==> src/rtl/vend_pkg.sv <==
// Shared types and fixed pricing for the vending-machine transaction core.
package vend_pkg;

    typedef enum logic [1:0] {
        ST_IDLE     = 2'd0,
        ST_DISPENSE = 2'd1,
        ST_CHANGE   = 2'd2
    } state_t;

    localparam int NUM_ITEMS   = 4;
    localparam int COIN_100    = 100;
    localparam int COIN_500    = 500;
    localparam int CHANGE_UNIT = 100;

    localparam int PRICE [NUM_ITEMS] = '{300, 500, 700, 1000};

    function automatic int price_of(input logic [1:0] idx);
        return PRICE[idx];
    endfunction

endpackage

==> src/rtl/vend_stock_counter.sv <==
// Per-item stock down-counter: loads STOCK_INIT on reset, saturates at zero.
module vend_stock_counter #(
    parameter int STOCK_W    = 4,
    parameter int STOCK_INIT = 5
) (
    input  logic clk,
    input  logic reset,
    input  logic dec,
    output logic zero
);

    logic [STOCK_W-1:0] count_q, count_d;

    always_comb begin
        count_d = count_q;
        if (dec && (count_q != '0)) begin
            count_d = count_q - STOCK_W'(1);
        end
    end

    // NOTE: sequential state uses non-blocking assignments only.
    always_ff @(posedge clk or posedge reset) begin
        if (reset) begin
            count_q <= STOCK_W'(STOCK_INIT);
        end else begin
            count_q <= count_d;
        end
    end

    assign zero = (count_q == '0);

endmodule

==> src/rtl/vend_controller.sv <==
// Vending-machine transaction core: coin credit, buy validation, timed dispense, change return.
// Optional idle auto-return of credit is enabled by defining VEND_AUTO_RETURN_EN.
module vend_controller
    import vend_pkg::*;
#(
    parameter int CREDIT_W        = 11,
    parameter int MAX_CREDIT      = 2000,
    parameter int STOCK_W         = 4,
    parameter int STOCK_INIT      = 5,
    parameter int DISPENSE_CYCLES = 4
`ifdef VEND_AUTO_RETURN_EN
    ,
    parameter int IDLE_TIMEOUT    = 1000
`endif
) (
    input  logic                clk,
    input  logic                reset,
    input  logic [3:0]          buy_pulse,
    input  logic [1:0]          coin_pulse,
    input  logic                return_pulse,
    output logic [CREDIT_W-1:0] credit,
    output logic [3:0]          dispense,
    output logic [3:0]          sold_out,
    output logic                change_100,
    output logic                coin_reject,
    output logic                err,
    output logic                busy
);

    localparam int CNT_W = (DISPENSE_CYCLES > 1) ? $clog2(DISPENSE_CYCLES) : 1;
    localparam int SUM_W = CREDIT_W + 1;

    state_t              state_q, state_d;
    logic [CREDIT_W-1:0] credit_q, credit_d;
    logic [3:0]          dispense_q, dispense_d;
    logic [CNT_W-1:0]    disp_cnt_q, disp_cnt_d;
    logic                phase_q, phase_d;
    logic                change_q, change_d;
    logic                coin_reject_q, coin_reject_d;
    logic                err_q, err_d;

    logic [3:0]          stock_dec;
    logic [3:0]          stock_zero;
    logic                buy_one_hot;
    logic [1:0]          buy_idx;
    logic [CREDIT_W-1:0] price;
    logic [CREDIT_W-1:0] coin_val;
    logic [CREDIT_W-1:0] credit_add;
    logic [CREDIT_W-1:0] credit_sub;
    logic [SUM_W-1:0]    coin_sum;
    logic                coin_ok;
    logic                buy_ok;
    logic                ret_ok;
    logic                change_fire;
    logic                auto_ret;

`ifdef VEND_AUTO_RETURN_EN
    localparam int IDLE_W = $clog2(IDLE_TIMEOUT + 1);

    logic [IDLE_W-1:0] idle_cnt_q, idle_cnt_d;
    logic              idle_cond;

    always_comb begin
        idle_cond  = (state_q == ST_IDLE) && (credit_q != '0) && (buy_pulse == 4'd0)
                     && (coin_pulse == 2'd0) && !return_pulse;
        auto_ret   = idle_cond && (idle_cnt_q == IDLE_W'(IDLE_TIMEOUT - 1));
        idle_cnt_d = (idle_cond && !auto_ret) ? idle_cnt_q + IDLE_W'(1) : '0;
    end

    always_ff @(posedge clk or posedge reset) begin
        if (reset) begin
            idle_cnt_q <= '0;
        end else begin
            idle_cnt_q <= idle_cnt_d;
        end
    end
`else
    assign auto_ret = 1'b0;
`endif

    // Request decode; buys are judged against the credit before any same-cycle coin.
    always_comb begin
        case (buy_pulse)
            4'b0010: buy_idx = 2'd1;
            4'b0100: buy_idx = 2'd2;
            4'b1000: buy_idx = 2'd3;
            default: buy_idx = 2'd0;
        endcase
        buy_one_hot = (buy_pulse != 4'd0) && ((buy_pulse & (buy_pulse - 4'd1)) == 4'd0);
        price       = CREDIT_W'(price_of(buy_idx));
        coin_val    = coin_pulse[1] ? CREDIT_W'(COIN_500) : CREDIT_W'(COIN_100);
        coin_sum    = {1'b0, credit_q} + {1'b0, coin_val};
        coin_ok     = ((coin_pulse == 2'b01) || (coin_pulse == 2'b10)) && (state_q != ST_CHANGE)
                      && (coin_sum <= SUM_W'(MAX_CREDIT));
        buy_ok      = (state_q == ST_IDLE) && buy_one_hot && !stock_zero[buy_idx]
                      && (credit_q >= price);
        ret_ok      = (state_q == ST_IDLE) && (return_pulse || auto_ret) && (credit_q != '0)
                      && !buy_ok;
        change_fire = ret_ok || ((state_q == ST_CHANGE) && phase_q);
    end

    always_comb begin
        // NOTE: every signal gets a default first so no path infers a latch.
        state_d       = state_q;
        dispense_d    = dispense_q;
        disp_cnt_d    = disp_cnt_q;
        phase_d       = phase_q;
        credit_add    = coin_ok ? coin_val : '0;
        credit_sub    = buy_ok ? price : (change_fire ? CREDIT_W'(CHANGE_UNIT) : '0);
        credit_d      = credit_q + credit_add - credit_sub;
        stock_dec     = buy_ok ? buy_pulse : 4'd0;
        change_d      = change_fire;
        coin_reject_d = (coin_pulse != 2'd0) && !coin_ok;
        err_d         = (buy_pulse != 4'd0) && !buy_ok;

        case (state_q)
            ST_IDLE: begin
                if (buy_ok) begin
                    state_d    = ST_DISPENSE;
                    dispense_d = buy_pulse;
                    disp_cnt_d = CNT_W'(DISPENSE_CYCLES - 1);
                end else if (ret_ok) begin
                    phase_d = 1'b0;
                    if (credit_d != '0) begin
                        state_d = ST_CHANGE;
                    end
                end
            end
            ST_DISPENSE: begin
                if (disp_cnt_q == '0) begin
                    state_d    = ST_IDLE;
                    dispense_d = 4'd0;
                end else begin
                    disp_cnt_d = disp_cnt_q - CNT_W'(1);
                end
            end
            ST_CHANGE: begin
                // Pulses land on alternate cycles; the phase bit marks the pulse cycle.
                phase_d = !phase_q;
                if (phase_q && (credit_d == '0)) begin
                    state_d = ST_IDLE;
                end
            end
            default: state_d = ST_IDLE;
        endcase
    end

    always_ff @(posedge clk or posedge reset) begin
        if (reset) begin
            state_q       <= ST_IDLE;
            credit_q      <= '0;
            dispense_q    <= 4'd0;
            disp_cnt_q    <= '0;
            phase_q       <= 1'b0;
            change_q      <= 1'b0;
            coin_reject_q <= 1'b0;
            err_q         <= 1'b0;
        end else begin
            state_q       <= state_d;
            credit_q      <= credit_d;
            dispense_q    <= dispense_d;
            disp_cnt_q    <= disp_cnt_d;
            phase_q       <= phase_d;
            change_q      <= change_d;
            coin_reject_q <= coin_reject_d;
            err_q         <= err_d;
        end
    end

    for (genvar i = 0; i < NUM_ITEMS; i++) begin : g_stock
        vend_stock_counter #(
            .STOCK_W    (STOCK_W),
            .STOCK_INIT (STOCK_INIT)
        ) u_stock (
            .clk   (clk),
            .reset (reset),
            .dec   (stock_dec[i]),
            .zero  (stock_zero[i])
        );
    end

    assign credit      = credit_q;
    assign dispense    = dispense_q;
    assign sold_out    = stock_zero;
    assign change_100  = change_q;
    assign coin_reject = coin_reject_q;
    assign err         = err_q;
    assign busy        = (state_q != ST_IDLE);

endmodule

==> config.mk <==
export PLATFORM = asap7
export DESIGN_NAME = vend_controller
export DESIGN_NICKNAME = d
export VERILOG_FILES = /design/src/rtl/vend_pkg.sv /design/src/rtl/vend_stock_counter.sv /design/src/rtl/vend_controller.sv
export SDC_FILE = /design/constraint.sdc
export NUM_CORES = 1
export LEC_CHECK = 0
export BUFFER_PORTS_ARGS = -buffer_cell BUFx2_ASAP7_75t_R
export CORE_UTILIZATION = 40
export CORNER = WC
export DETAILED_ROUTE_END_ITERATION = 16
export PLACE_DENSITY = 0.69
export SYNTH_ARGS = -nofsm -noshare
export SYNTH_HDL_FRONTEND = slang
export SYNTH_SLANG_ARGS = --single-unit
==> constraint.sdc <==
# times in ps, capacitances in fF
create_clock -name clk -period 1550 [get_ports clk]
set_input_delay 77.5 -clock clk [delete_from_list [all_inputs] [get_ports clk]]
set_output_delay 77.5 -clock clk [all_outputs]
set_load 2 [all_outputs]
==> summary.md, run 1 <==
| Metric | Value |
|---|---|
| Share of the clock period used by the worst path | `0.891` |
| Die height | `12.2 µm` |
| FMAX | `0.724 GHz` |
| Distinct cell type count after synthesis | `39` |
| CP most frequent cell | `OA21x2` |
| Worst Path Buf+Inv | `2` |
| Weighted congestion at the end of routability-driven global placement | `0.556` |
| Number of clock sinks seen by CTS | `37` |
| PnR worst setup slack | `169 ps` |
| Pwr Total | `216 µW` |
| Inserted Diodes | `0` |
| Final global-route overflow total | `0` |
| Average wire per cell in the routed design | `1.85 µm` |
| Die area | `148 µm²` |
| Core Rows | `37` |
| Placement Setup Slack | `138 ps` |
| Number of storage elements in the synthesis netlist | `37` |
| Critical-path cell with the highest stage delay | `FAx1` |
| Cells along the critical path | `INVx1 -> OR3x1 -> OAI21x1 -> OR4x1 -> OA21x2 -> OR2x2 -> AND3x1 -> OA21x2 -> AO21x1 -> FAx1 -> INVx1 -> FAx1 -> OA21x2 -> OA211x2 -> OAI21x1 -> AND4x1 -> OA22x2 -> MAJx2 -> XNOR2x2 -> OR5x1 -> OR5x1 -> AO32x1` |
| Sort of element at the start of the critical path | `register` |
| Number of hold-slack violations in the final timing report | `0` |
| Hold bufs inserted after CTS | `0` |
| Post-route DRC | `0` |
| Top-Level Pins | `32` |
| Standby leakage power | `419 nW` |
| Number of filler instances in the final layout | `512` |
| Pwr/cell area | `4660 mW/mm²` |
| Layout-stage area growth over the synthesis result | `12.1%` |
| Count of nets after finishing | `372` |
| Routed wire length | `799 µm` |
| Post-CTS Setup Bufs | `0` |
| Clock tree from TritonCTS | `done` |
| Worst vdd ir | `0.00181 V` |
| Cell area reported after detailed placement | `45.4 µm²` |
| Post-placement cell count | `423` |
| Max Buffers Root-to-Sink | `2` |
| Worst slew margin | `0.235` |
| Most frequent cells in the layout | `37 x DFFASRHQNx1, 37 x TIEHIx1, 36 x BUFx2, 31 x INVx1, 25 x XNOR2x2` |
| Antenna-violating nets left | `0` |
| Via count | `2,921` |
| Largest net degree at the start of global routing | `21` |
| Slew @ Worst Pin | `245 ps` |
| Post-detailed-route via-to-cell ratio | `6.78` |
| Final Instance Area | `46.3 µm²` |
| Element type at the critical path end | `register` |
| Post-layout instance count excluding filler cells | `431` |
| Vias in the first global route | `2,722` |
| Global Route Usage Sum | `0.0665` |
| Starting DRC count in detailed routing | `84` |
| Per-instance average area after synthesis | `0.137 µm²` |
| Cell type group with the largest total delay on the critical path | `simple AND/OR/NAND/NOR gates` |
| Total negative slack | `0 ps` |
| HPWL Detailed | `643 µm` |
| Layout cell share with drive strength beyond 1 | `0.350` |
| Category of the critical setup timing path | `register to register` |
| Setup skew after layout | `10.2 ps` |
| RSZ-0062 raised after global routing | `no` |
| Length of the first detailed-routing pass in iterations | `4` |
| Pins Over Slew Limit | `0` |
| Mapped Area | `41.3 µm²` |
| Req. time, crit path | `1630 ps` |
| First-pass GRT wire length | `1300 µm` |
| Resize count post-CTS | `0` |
| Crit path time final | `1381 ps` |
| Kind of path behind the tightest hold check | `primary input to asynchronous set/reset pin` |
| Port bufs | `29` |
| Max-capacitance violation count | `0` |
| Clock-pin slew of the registers on the worst-case setup and hold paths | `59 ps` |
| Count of warnings emitted by yosys | `1` |
| CTS buffer count | `5` |
| Final setup violating endpoints | `0` |
| Die width | `12.2 µm` |
| Synthesized instance count | `302` |
| Register area share after synthesis | `0.340` |
| Arrival time reported for the critical path endpoint | `1461 ps` |
| Core footprint | `101 µm²` |
| Crit Path Max Fanout | `9` |
| Library cell used as clock root buffer | `BUFx2` |
| Starting Density | `0.409` |
| Slowest Stage Delay on Critical Path | `155 ps` |
| Clock insertion delay at the later pin of the skew report | `81 ps` |
| Depth of the CTS H-tree | `2` |
| Result of the run | `finished, final reports clean` |
[cells by family (layout without fill, tap and decap cells)]
group / count (synthesis) / in the layout / synth area share
adders and majority gates: 12 / 12 / 0.0505
AOI/OAI and AO/OA: 67 / 67 / 0.182
DFF: 37 / 37 / 0.340
and+or+nand+nor: 98 / 98 / 0.221
other: 2 / 39 / 0.00212
xor gates and xnor gates: 31 / 31 / 0.121
buffers and inverters: 55 / 73 / 0.0833
[per-stage QoR]
step                 util  hold WS (ps)
global route        0.459          12.6
detailed placement  0.450          82.7
global placement    0.450          80.7
CTS                 0.459          13.1
floorplan               -          77.2
finish              0.459          12.9
[final timing paths]
check | start | end | slack [ps] | depth (start not counted)
worst max-delay path | credit[9]$_DFF_PP0_ | state_q[1]$_DFFE_PP0P_ | 169 | 22
worst min-delay path | reset | err$_DFF_PP0_ | 13 | 2
worst max register to register | credit[9]$_DFF_PP0_ | state_q[1]$_DFFE_PP0P_ | 169 | 22
worst min register to register | g_stock[0].u_stock.count_q[3]$_DFFE_PP0P_ | g_stock[0].u_stock.count_q[3]$_DFFE_PP0P_ | 81 | 1
max in group asynchronous | reset | g_stock[3].u_stock.count_q[0]$_DFFE_PP1P_ | 1337 | 3
min in group clk | coin_pulse[0] | coin_reject$_DFF_PP0_ | 30 | 2
[metal layers]
metal / track usage / routed length, µm / part of all wire / up-vias
M1: - / - / - / 1075
M2: 0.164 / 314 / 0.39 / 1622
M3: 0.131 / 395 / 0.49 / 199
M4: 0.0140 / 69 / 0.086 / 25
M5: 0.0172 / 20 / 0.025 / 0
M6: 0 / 0 / 0 / 0
M7: 0 / 0 / 0 / -
[worst register-to-register path: cells and delay by family (launching register included)]
kind | cells | stage delay (ps)
compound gates | 9 | 402
simple gates | 7 | 405
buf+inv | 2 | 120
fa+ha+maj | 3 | 253
flops | 1 | 147
xor+xnor | 1 | 57
[cell usage after synthesis, drive strengths merged]
cell,count,share of area
AOI21,10,0.028
OA21,14,0.035
XOR2,4,0.016
MAJ,5,0.016
AND4,13,0.032
FA,7,0.035
AOI221,1,0.0049
TIELO,1,0.0011
INV,34,0.037
NOR2,11,0.023
AO21,17,0.036
OA31,1,0.0053
AO22,2,0.0064
XNOR2,27,0.11
AO32,3,0.0085
AO221,2,0.0071
BUF,21,0.047
OA221,1,0.0056
OAI21,9,0.025
OR4,9,0.023
OA22,1,0.0035
NAND2,9,0.019
OR3,14,0.030
OR5,2,0.0056
NAND3,1,0.0039
DFFASRHQN,37,0.34
OA211,6,0.017
OR2,11,0.025
TIEHI,1,0.0011
AND3,14,0.030
AND2,14,0.030
[layout make-up]
| class | instances | area [µm²] | share of cell area |
|---|---|---|---|
| flip-flops and latches | 37 | 14.0 | 0.303 |
| clock inverters | 1 | 0.0875 | 0.00189 |
| multi-input cells | 208 | 23.8 | 0.513 |
| well taps | 74 | 2.16 | 0.0466 |
| tie cells | 39 | 1.71 | 0.0369 |
| inverters | 34 | 1.53 | 0.0331 |
| clock buffers | 7 | 0.773 | 0.0167 |
| repair buffers | 31 | 2.26 | 0.0488 |
[flip-flops by register name (all words and copies together), names as in the netlist]
name	count
change_100	1
coin_reject	1
credit	9
disp_cnt_q	2
dispense	4
err	1
g_stock.u_stock.count_q	16
phase_q	1
state_q	2
[report_power, final]
part | internal (mW) | leakage (nW) | switching, mW | total, mW
Combinational | 0.0796 | 306 | 0.0721 | 0.152
Clock | 0.00709 | 14.6 | 0.00763 | 0.0147
Sequential | 0.0379 | 98.3 | 0.0110 | 0.0490
Total | 0.125 | 419 | 0.0908 | 0.216
No activity file was read; power rests on OpenSTA's default activity.
==> run 2: changes to the inputs <==
Settings changed: PLACE_DENSITY 0.69 to unset, PLACE_DENSITY_LB_ADDON set to 0.2.
==> run 2 against run 1 <==
Effect of this change:
- combinational power about the same
- global-route usage about the same
- worst hold slack worse by 1.9 ps
- sequential share of layout area up 0.16 points
- via count down 3.3%
- largest power group unchanged
==> summary.md, run 2 (synthesis results as in run 1) <==
| Metric | Value |
|---|---|
| Port bufs | `29` |
| Max FFs per register | `16` |
| Switching power as a share of total power | `0.426` |
| Slew @ Worst Pin | `257 ps` |
| Final global-route overflow total | `0` |
| CTS buffer count | `5` |
| Resize count post-CTS | `0` |
| Crit path time final | `1397 ps` |
| Starting DRC count in detailed routing | `76` |
| Layout cell share with drive strength beyond 1 | `0.350` |
| Pins Over Slew Limit | `0` |
| Clock insertion delay at the later pin of the skew report | `81 ps` |
| Post-detailed-route via-to-cell ratio | `6.55` |
| Die height | `12.2 µm` |
| Largest net degree at the start of global routing | `22` |
| Element type at the critical path end | `register` |
| Inserted Diodes | `0` |
| Routed wire length | `803 µm` |
| Placement Setup Slack | `130 ps` |
| Clock-pin slew of the registers on the worst-case setup and hold paths | `58 ps` |
| Crit Path Max Fanout | `9` |
| Standby leakage power | `413 nW` |
| Share of the clock period used by the worst path | `0.901` |
| Total negative slack | `0 ps` |
| Hold bufs inserted after CTS | `0` |
| Worst slew margin | `0.198` |
| Part of the total power dissipated in combinational logic | `0.716` |
| PnR worst setup slack | `153 ps` |
| Vias in the first global route | `2,640` |
| Clock tree from TritonCTS | `done` |
| Worst vdd ir | `0.00181 V` |
| Weighted congestion at the end of routability-driven global placement | `0.554` |
| Sort of element at the start of the critical path | `register` |
| Pwr/cell area | `4600 mW/mm²` |
| Max Buffers Root-to-Sink | `2` |
| Top reg by flops | `g_stock.u_stock.count_q` |
| FMAX | `0.716 GHz` |
| Arrival time reported for the critical path endpoint | `1475 ps` |
| RSZ-0062 raised after global routing | `no` |
| Internal power | `121 µW` |
| Die area | `148 µm²` |
| Req. time, crit path | `1628 ps` |
| Core Rows | `37` |
| Die width | `12.2 µm` |
| Number of hold-slack violations in the final timing report | `0` |
| Final setup violating endpoints | `0` |
| Max-capacitance violation count | `0` |
| Core footprint | `101 µm²` |
| Via count | `2,825` |
| Count of nets after finishing | `372` |
| Depth of the CTS H-tree | `2` |
| Layout-stage area growth over the synthesis result | `11.5%` |
| Switching pwr | `90.3 µW` |
| Starting Density | `0.409` |
| Most frequent cells in the layout | `37 x DFFASRHQNx1, 37 x TIEHIx1, 37 x BUFx2, 31 x INVx1, 25 x XNOR2x2` |
| HPWL Detailed | `644 µm` |
| Global Route Usage Sum | `0.0666` |
| Kind of path behind the tightest hold check | `primary input to asynchronous set/reset pin` |
| Number of clock sinks seen by CTS | `37` |
| Post-CTS Setup Bufs | `0` |
| Category of the critical setup timing path | `register to register` |
| Setup skew after layout | `8.82 ps` |
| Number of filler instances in the final layout | `581` |
| Post-route DRC | `0` |
| Top-Level Pins | `32` |
| First-pass GRT wire length | `1270 µm` |
| Antenna-violating nets left | `0` |
| Length of the first detailed-routing pass in iterations | `2` |
| Proportion of power drawn by the clock network | `0.054` |
| Library cell used as clock root buffer | `BUFx2` |
| Share of power burned in registers | `0.230` |
| Average wire per cell in the routed design | `1.86 µm` |
| Final Hold Slack | `11.0 ps` |
| Result of the run | `finished, final reports clean` |
-- run 2: cell type report --
cell class | instances | area, µm² | area share
repair buffers | 31 | 2.26 | 0.0491
clock inverters | 2 | 0.175 | 0.00380
inverters | 34 | 1.53 | 0.0332
multi-input cells | 208 | 23.8 | 0.516
clock buffers | 6 | 0.437 | 0.00950
flip-flops and latches | 37 | 14.0 | 0.305
well taps | 74 | 2.16 | 0.0469
tie cells | 39 | 1.71 | 0.0370
-- run 2: through the flow --
step / instances / area (µm²) / util / power [mW]
after global routing: 431 / 46.0 / 0.456 / 0.221
after CTS: 431 / 46.0 / 0.456 / 0.212
after floorplan: 339 / 42.9 / - / 0.187
after detailed placement: 423 / 45.4 / 0.450 / 0.201
after global placement: 423 / 45.4 / 0.450 / 0.201
final: 431 / 46.0 / 0.456 / 0.212
-- run 2: layer usage --
layer,track usage,vias to the layer above,wire length [µm]
M2,0.156,1605,326
M7,0,-,0
M1,-,1075,-
M6,0,0,0
M5,0.0206,0,26
M4,0.0145,25,49
M3,0.135,120,400
-- run 2: final timing paths --
kind	slack, ps	from	endpoint	cells after the start
worst min register to register	80	g_stock[1].u_stock.count_q[3]$_DFFE_PP0P_	g_stock[1].u_stock.count_q[3]$_DFFE_PP0P_	1
worst min-delay path	11	reset	err$_DFF_PP0_	2
max in group asynchronous	1339	reset	g_stock[0].u_stock.count_q[2]$_DFFE_PP1P_	3
worst max register to register	153	credit[9]$_DFF_PP0_	state_q[1]$_DFFE_PP0P_	22
min in group clk	28	coin_pulse[0]	coin_reject$_DFF_PP0_	2
worst max-delay path	153	credit[9]$_DFF_PP0_	state_q[1]$_DFFE_PP0P_	22
-- run 2: critical path, cell delays in order (launching register included) --
cell and delay [ps]:
DFFASRHQNx1 146, INVx1 52, OR3x1 38, OAI21x1 23, OR4x1 78, OA21x2 59
OR2x2 54, AND3x1 31, OA21x2 50, AO21x1 46, FAx1 156, INVx1 75
FAx1 62, OA21x2 58, OA211x2 61, OAI21x1 17, AND4x1 46, OA22x2 37
MAJx2 37, XNOR2x2 57, OR5x1 81, OR5x1 75, AO32x1 49
-- run 2: power by group through the flow --
stage / Combinational (mW) / Sequential, mW / Clock, mW
final: 0.152 / 0.0486 / 0.0114
after global routing: 0.159 / 0.0495 / 0.0124
after CTS: 0.152 / 0.0486 / 0.0119
after detailed placement: 0.152 / 0.0494 / 0
after global placement: 0.152 / 0.0494 / 0
after floorplan: 0.141 / 0.0464 / 0
==> run 3: changes to the inputs <==
--- a/config.mk
+++ b/config.mk
@@ -10,5 +10,4 @@
 export CORNER = WC
 export DETAILED_ROUTE_END_ITERATION = 16
-export PLACE_DENSITY_LB_ADDON = 0.2
 export SYNTH_ARGS = -nofsm -noshare
 export SYNTH_HDL_FRONTEND = slang
==> constraint.sdc (replaced) <==
# times in ps, capacitances in fF
create_clock -name clk -period 1550 [get_ports clk]
set_input_delay 77.5 -clock clk [delete_from_list [all_inputs] [get_ports clk]]
set_output_delay 77.5 -clock clk [all_outputs]
set_load 0.5 [all_outputs]
==> run 3 against run 2 <==
Effect of this change:
- total power fell by 1.6%
- sequential cell count did not move
- routed wire length fell by 1.4%
- core utilization did not move
- cell area did not move
- sequential power barely moved
- clock power barely moved
- register-to-register slack improved by 4 ps
- via count rose by 2.7%
- highest routed layer unchanged
==> summary.md, run 3 (synthesis results as in run 1) <==
| Metric | Value |
|---|---|
| Count of nets after finishing | `372` |
| Number of clock sinks seen by CTS | `37` |
| Core Rows | `37` |
| Average wire per cell in the routed design | `1.84 µm` |
| Layout-stage area growth over the synthesis result | `11.5%` |
| Die area | `148 µm²` |
| Clock insertion delay at the later pin of the skew report | `81 ps` |
| Cells along the critical path | `INVx1 -> OR3x1 -> OAI21x1 -> OR4x1 -> OA21x2 -> OR2x2 -> AND3x1 -> OA21x2 -> AO21x1 -> FAx1 -> INVx1 -> FAx1 -> OA21x2 -> OA211x2 -> OAI21x1 -> AND4x1 -> OA22x2 -> MAJx2 -> XNOR2x2 -> OR5x1 -> OR5x1 -> AO32x1` |
| Top-Level Pins | `32` |
| Port bufs | `29` |
| Crit path time final | `1393 ps` |
| Worst Path Buf+Inv | `2` |
| Req. time, crit path | `1629 ps` |
| Resize count post-CTS | `0` |
| Die height | `12.2 µm` |
| RSZ-0062 raised after global routing | `no` |
| Max Buffers Root-to-Sink | `2` |
| Starting DRC count in detailed routing | `127` |
| Library cell used as clock root buffer | `BUFx2` |
| Post-route DRC | `0` |
| HPWL Detailed | `632 µm` |
| First-pass GRT wire length | `1280 µm` |
| Core footprint | `101 µm²` |
| Seq. cell area | `14.0 µm²` |
| Top reg by flops | `g_stock.u_stock.count_q` |
| Slowest Stage Delay on Critical Path | `154 ps` |
| CTS buffer count | `5` |
| Total negative slack | `0 ps` |
| Critical-path cell with the highest stage delay | `FAx1` |
| Pwr/cell area | `4530 mW/mm²` |
| Layout cell share with drive strength beyond 1 | `0.350` |
| Sort of element at the start of the critical path | `register` |
| Pwr Total | `209 µW` |
| Max-capacitance violation count | `0` |
| Depth of the critical timing path with buffers and inverters included | `22` |
| Kind of path behind the tightest hold check | `primary input to asynchronous set/reset pin` |
| Clock tree from TritonCTS | `done` |
| Post-layout instance count excluding filler cells | `431` |
| Length of the first detailed-routing pass in iterations | `2` |
| Post-CTS Setup Bufs | `0` |
| Cell type group with the largest total delay on the critical path | `simple AND/OR/NAND/NOR gates` |
| CP most frequent cell | `OA21x2` |
| Number of hold-slack violations in the final timing report | `0` |
| Weighted congestion at the end of routability-driven global placement | `0.544` |
| Max FFs per register | `16` |
| Pins Over Slew Limit | `0` |
| Global Route Usage Sum | `0.0663` |
| Slew @ Worst Pin | `243 ps` |
| FMAX | `0.718 GHz` |
| Final setup violating endpoints | `0` |
| Worst vdd ir | `0.00185 V` |
| Worst reg2reg path depth | `22` |
| Arrival time reported for the critical path endpoint | `1472 ps` |
| Standby leakage power | `413 nW` |
| Largest net degree at the start of global routing | `22` |
| Number of filler instances in the final layout | `518` |
| Worst slew margin | `0.239` |
| Share of the clock period used by the worst path | `0.899` |
| Final design utilization | `0.456` |
| Antenna-violating nets left | `0` |
| Routed wire length | `792 µm` |
| Inserted Diodes | `0` |
| Most frequent cells in the layout | `37 x DFFASRHQNx1, 37 x TIEHIx1, 37 x BUFx2, 31 x INVx1, 25 x XNOR2x2` |
| Via count | `2,902` |
| Final global-route overflow total | `0` |
| Depth of the CTS H-tree | `2` |
| Post-detailed-route via-to-cell ratio | `6.73` |
| Element type at the critical path end | `register` |
| Post-placement cell count | `423` |
| Clock-pin slew of the registers on the worst-case setup and hold paths | `58 ps` |
| Setup skew after layout | `8.46 ps` |
| Multi-input logic area | `23.8 µm²` |
| Result of the run | `finished, final reports clean` |
| Die width | `12.2 µm` |
| Vias in the first global route | `2,577` |
| Category of the critical setup timing path | `register to register` |
| Hold bufs inserted after CTS | `0` |
| Crit Path Max Fanout | `9` |
| Starting Density | `0.409` |
==> run 3: cell counts in the layout (fill, tap and decap cells not counted) <==
No cell type changed its count.
==> run 3: area by class of cell <==
class                   instances  area share
repair buffers                 31      0.0491
well taps                      74      0.0469
flip-flops and latches         37       0.305
clock inverters                 2     0.00380
multi-input cells             208       0.516
inverters                      34      0.0332
clock buffers                   6     0.00950
tie cells                      39      0.0370
==> run 3: worst reg2reg max path: stages, from the launching register on <==
cell	delay (ps)
DFFASRHQNx1	146
INVx1	53
OR3x1	39
OAI21x1	25
OR4x1	79
OA21x2	60
OR2x2	55
AND3x1	33
OA21x2	50
AO21x1	47
FAx1	154
INVx1	76
FAx1	62
OA21x2	57
OA211x2	60
OAI21x1	17
AND4x1	46
OA22x2	38
MAJx2	37
XNOR2x2	56
OR5x1	81
OR5x1	73
AO32x1	49
==> run 3: per-layer routing <==
layer,wire (µm),up-vias,share of wire,global-route usage
M7,0,-,0,0
M6,0,0,0,0
M5,24,0,0.030,0.0206
M4,53,27,0.067,0.0132
M3,402,160,0.51,0.133
M2,311,1641,0.39,0.157
M1,-,1074,-,-
==> run 3: final timing paths <==
kind	endpoint	startpoint	slack (ps)
worst max-delay path	state_q[1]$_DFFE_PP0P_	credit[9]$_DFF_PP0_	157
worst min-delay path	err$_DFF_PP0_	reset	9
worst max register to register	state_q[1]$_DFFE_PP0P_	credit[9]$_DFF_PP0_	157
worst min register to register	g_stock[0].u_stock.count_q[3]$_DFFE_PP0P_	g_stock[0].u_stock.count_q[3]$_DFFE_PP0P_	80
max in group asynchronous	g_stock[0].u_stock.count_q[2]$_DFFE_PP1P_	reset	1341
min in group clk	coin_reject$_DFF_PP0_	coin_pulse[0]	28
==> run 3: metrics by stage <==
stage	setup WS [ps]	hold slack (ps)	area, µm²
2_1_floorplan	210	77.2	42.9
3_3_place_gp	151	81.2	45.4
3_5_place_dp	133	82.1	45.4
4_1_cts	171	9.77	46.0
5_1_grt	115	9.27	46.0
6_report	157	9.04	46.0
==> run 3: report_power, final <==
| part | internal (mW) | leakage, nW | switching (mW) |
|---|---|---|---|
| clock network | 0.00366 | 8.49 | 0.00790 |
| registers | 0.0379 | 98.3 | 0.0106 |
| logic | 0.0795 | 306 | 0.0686 |
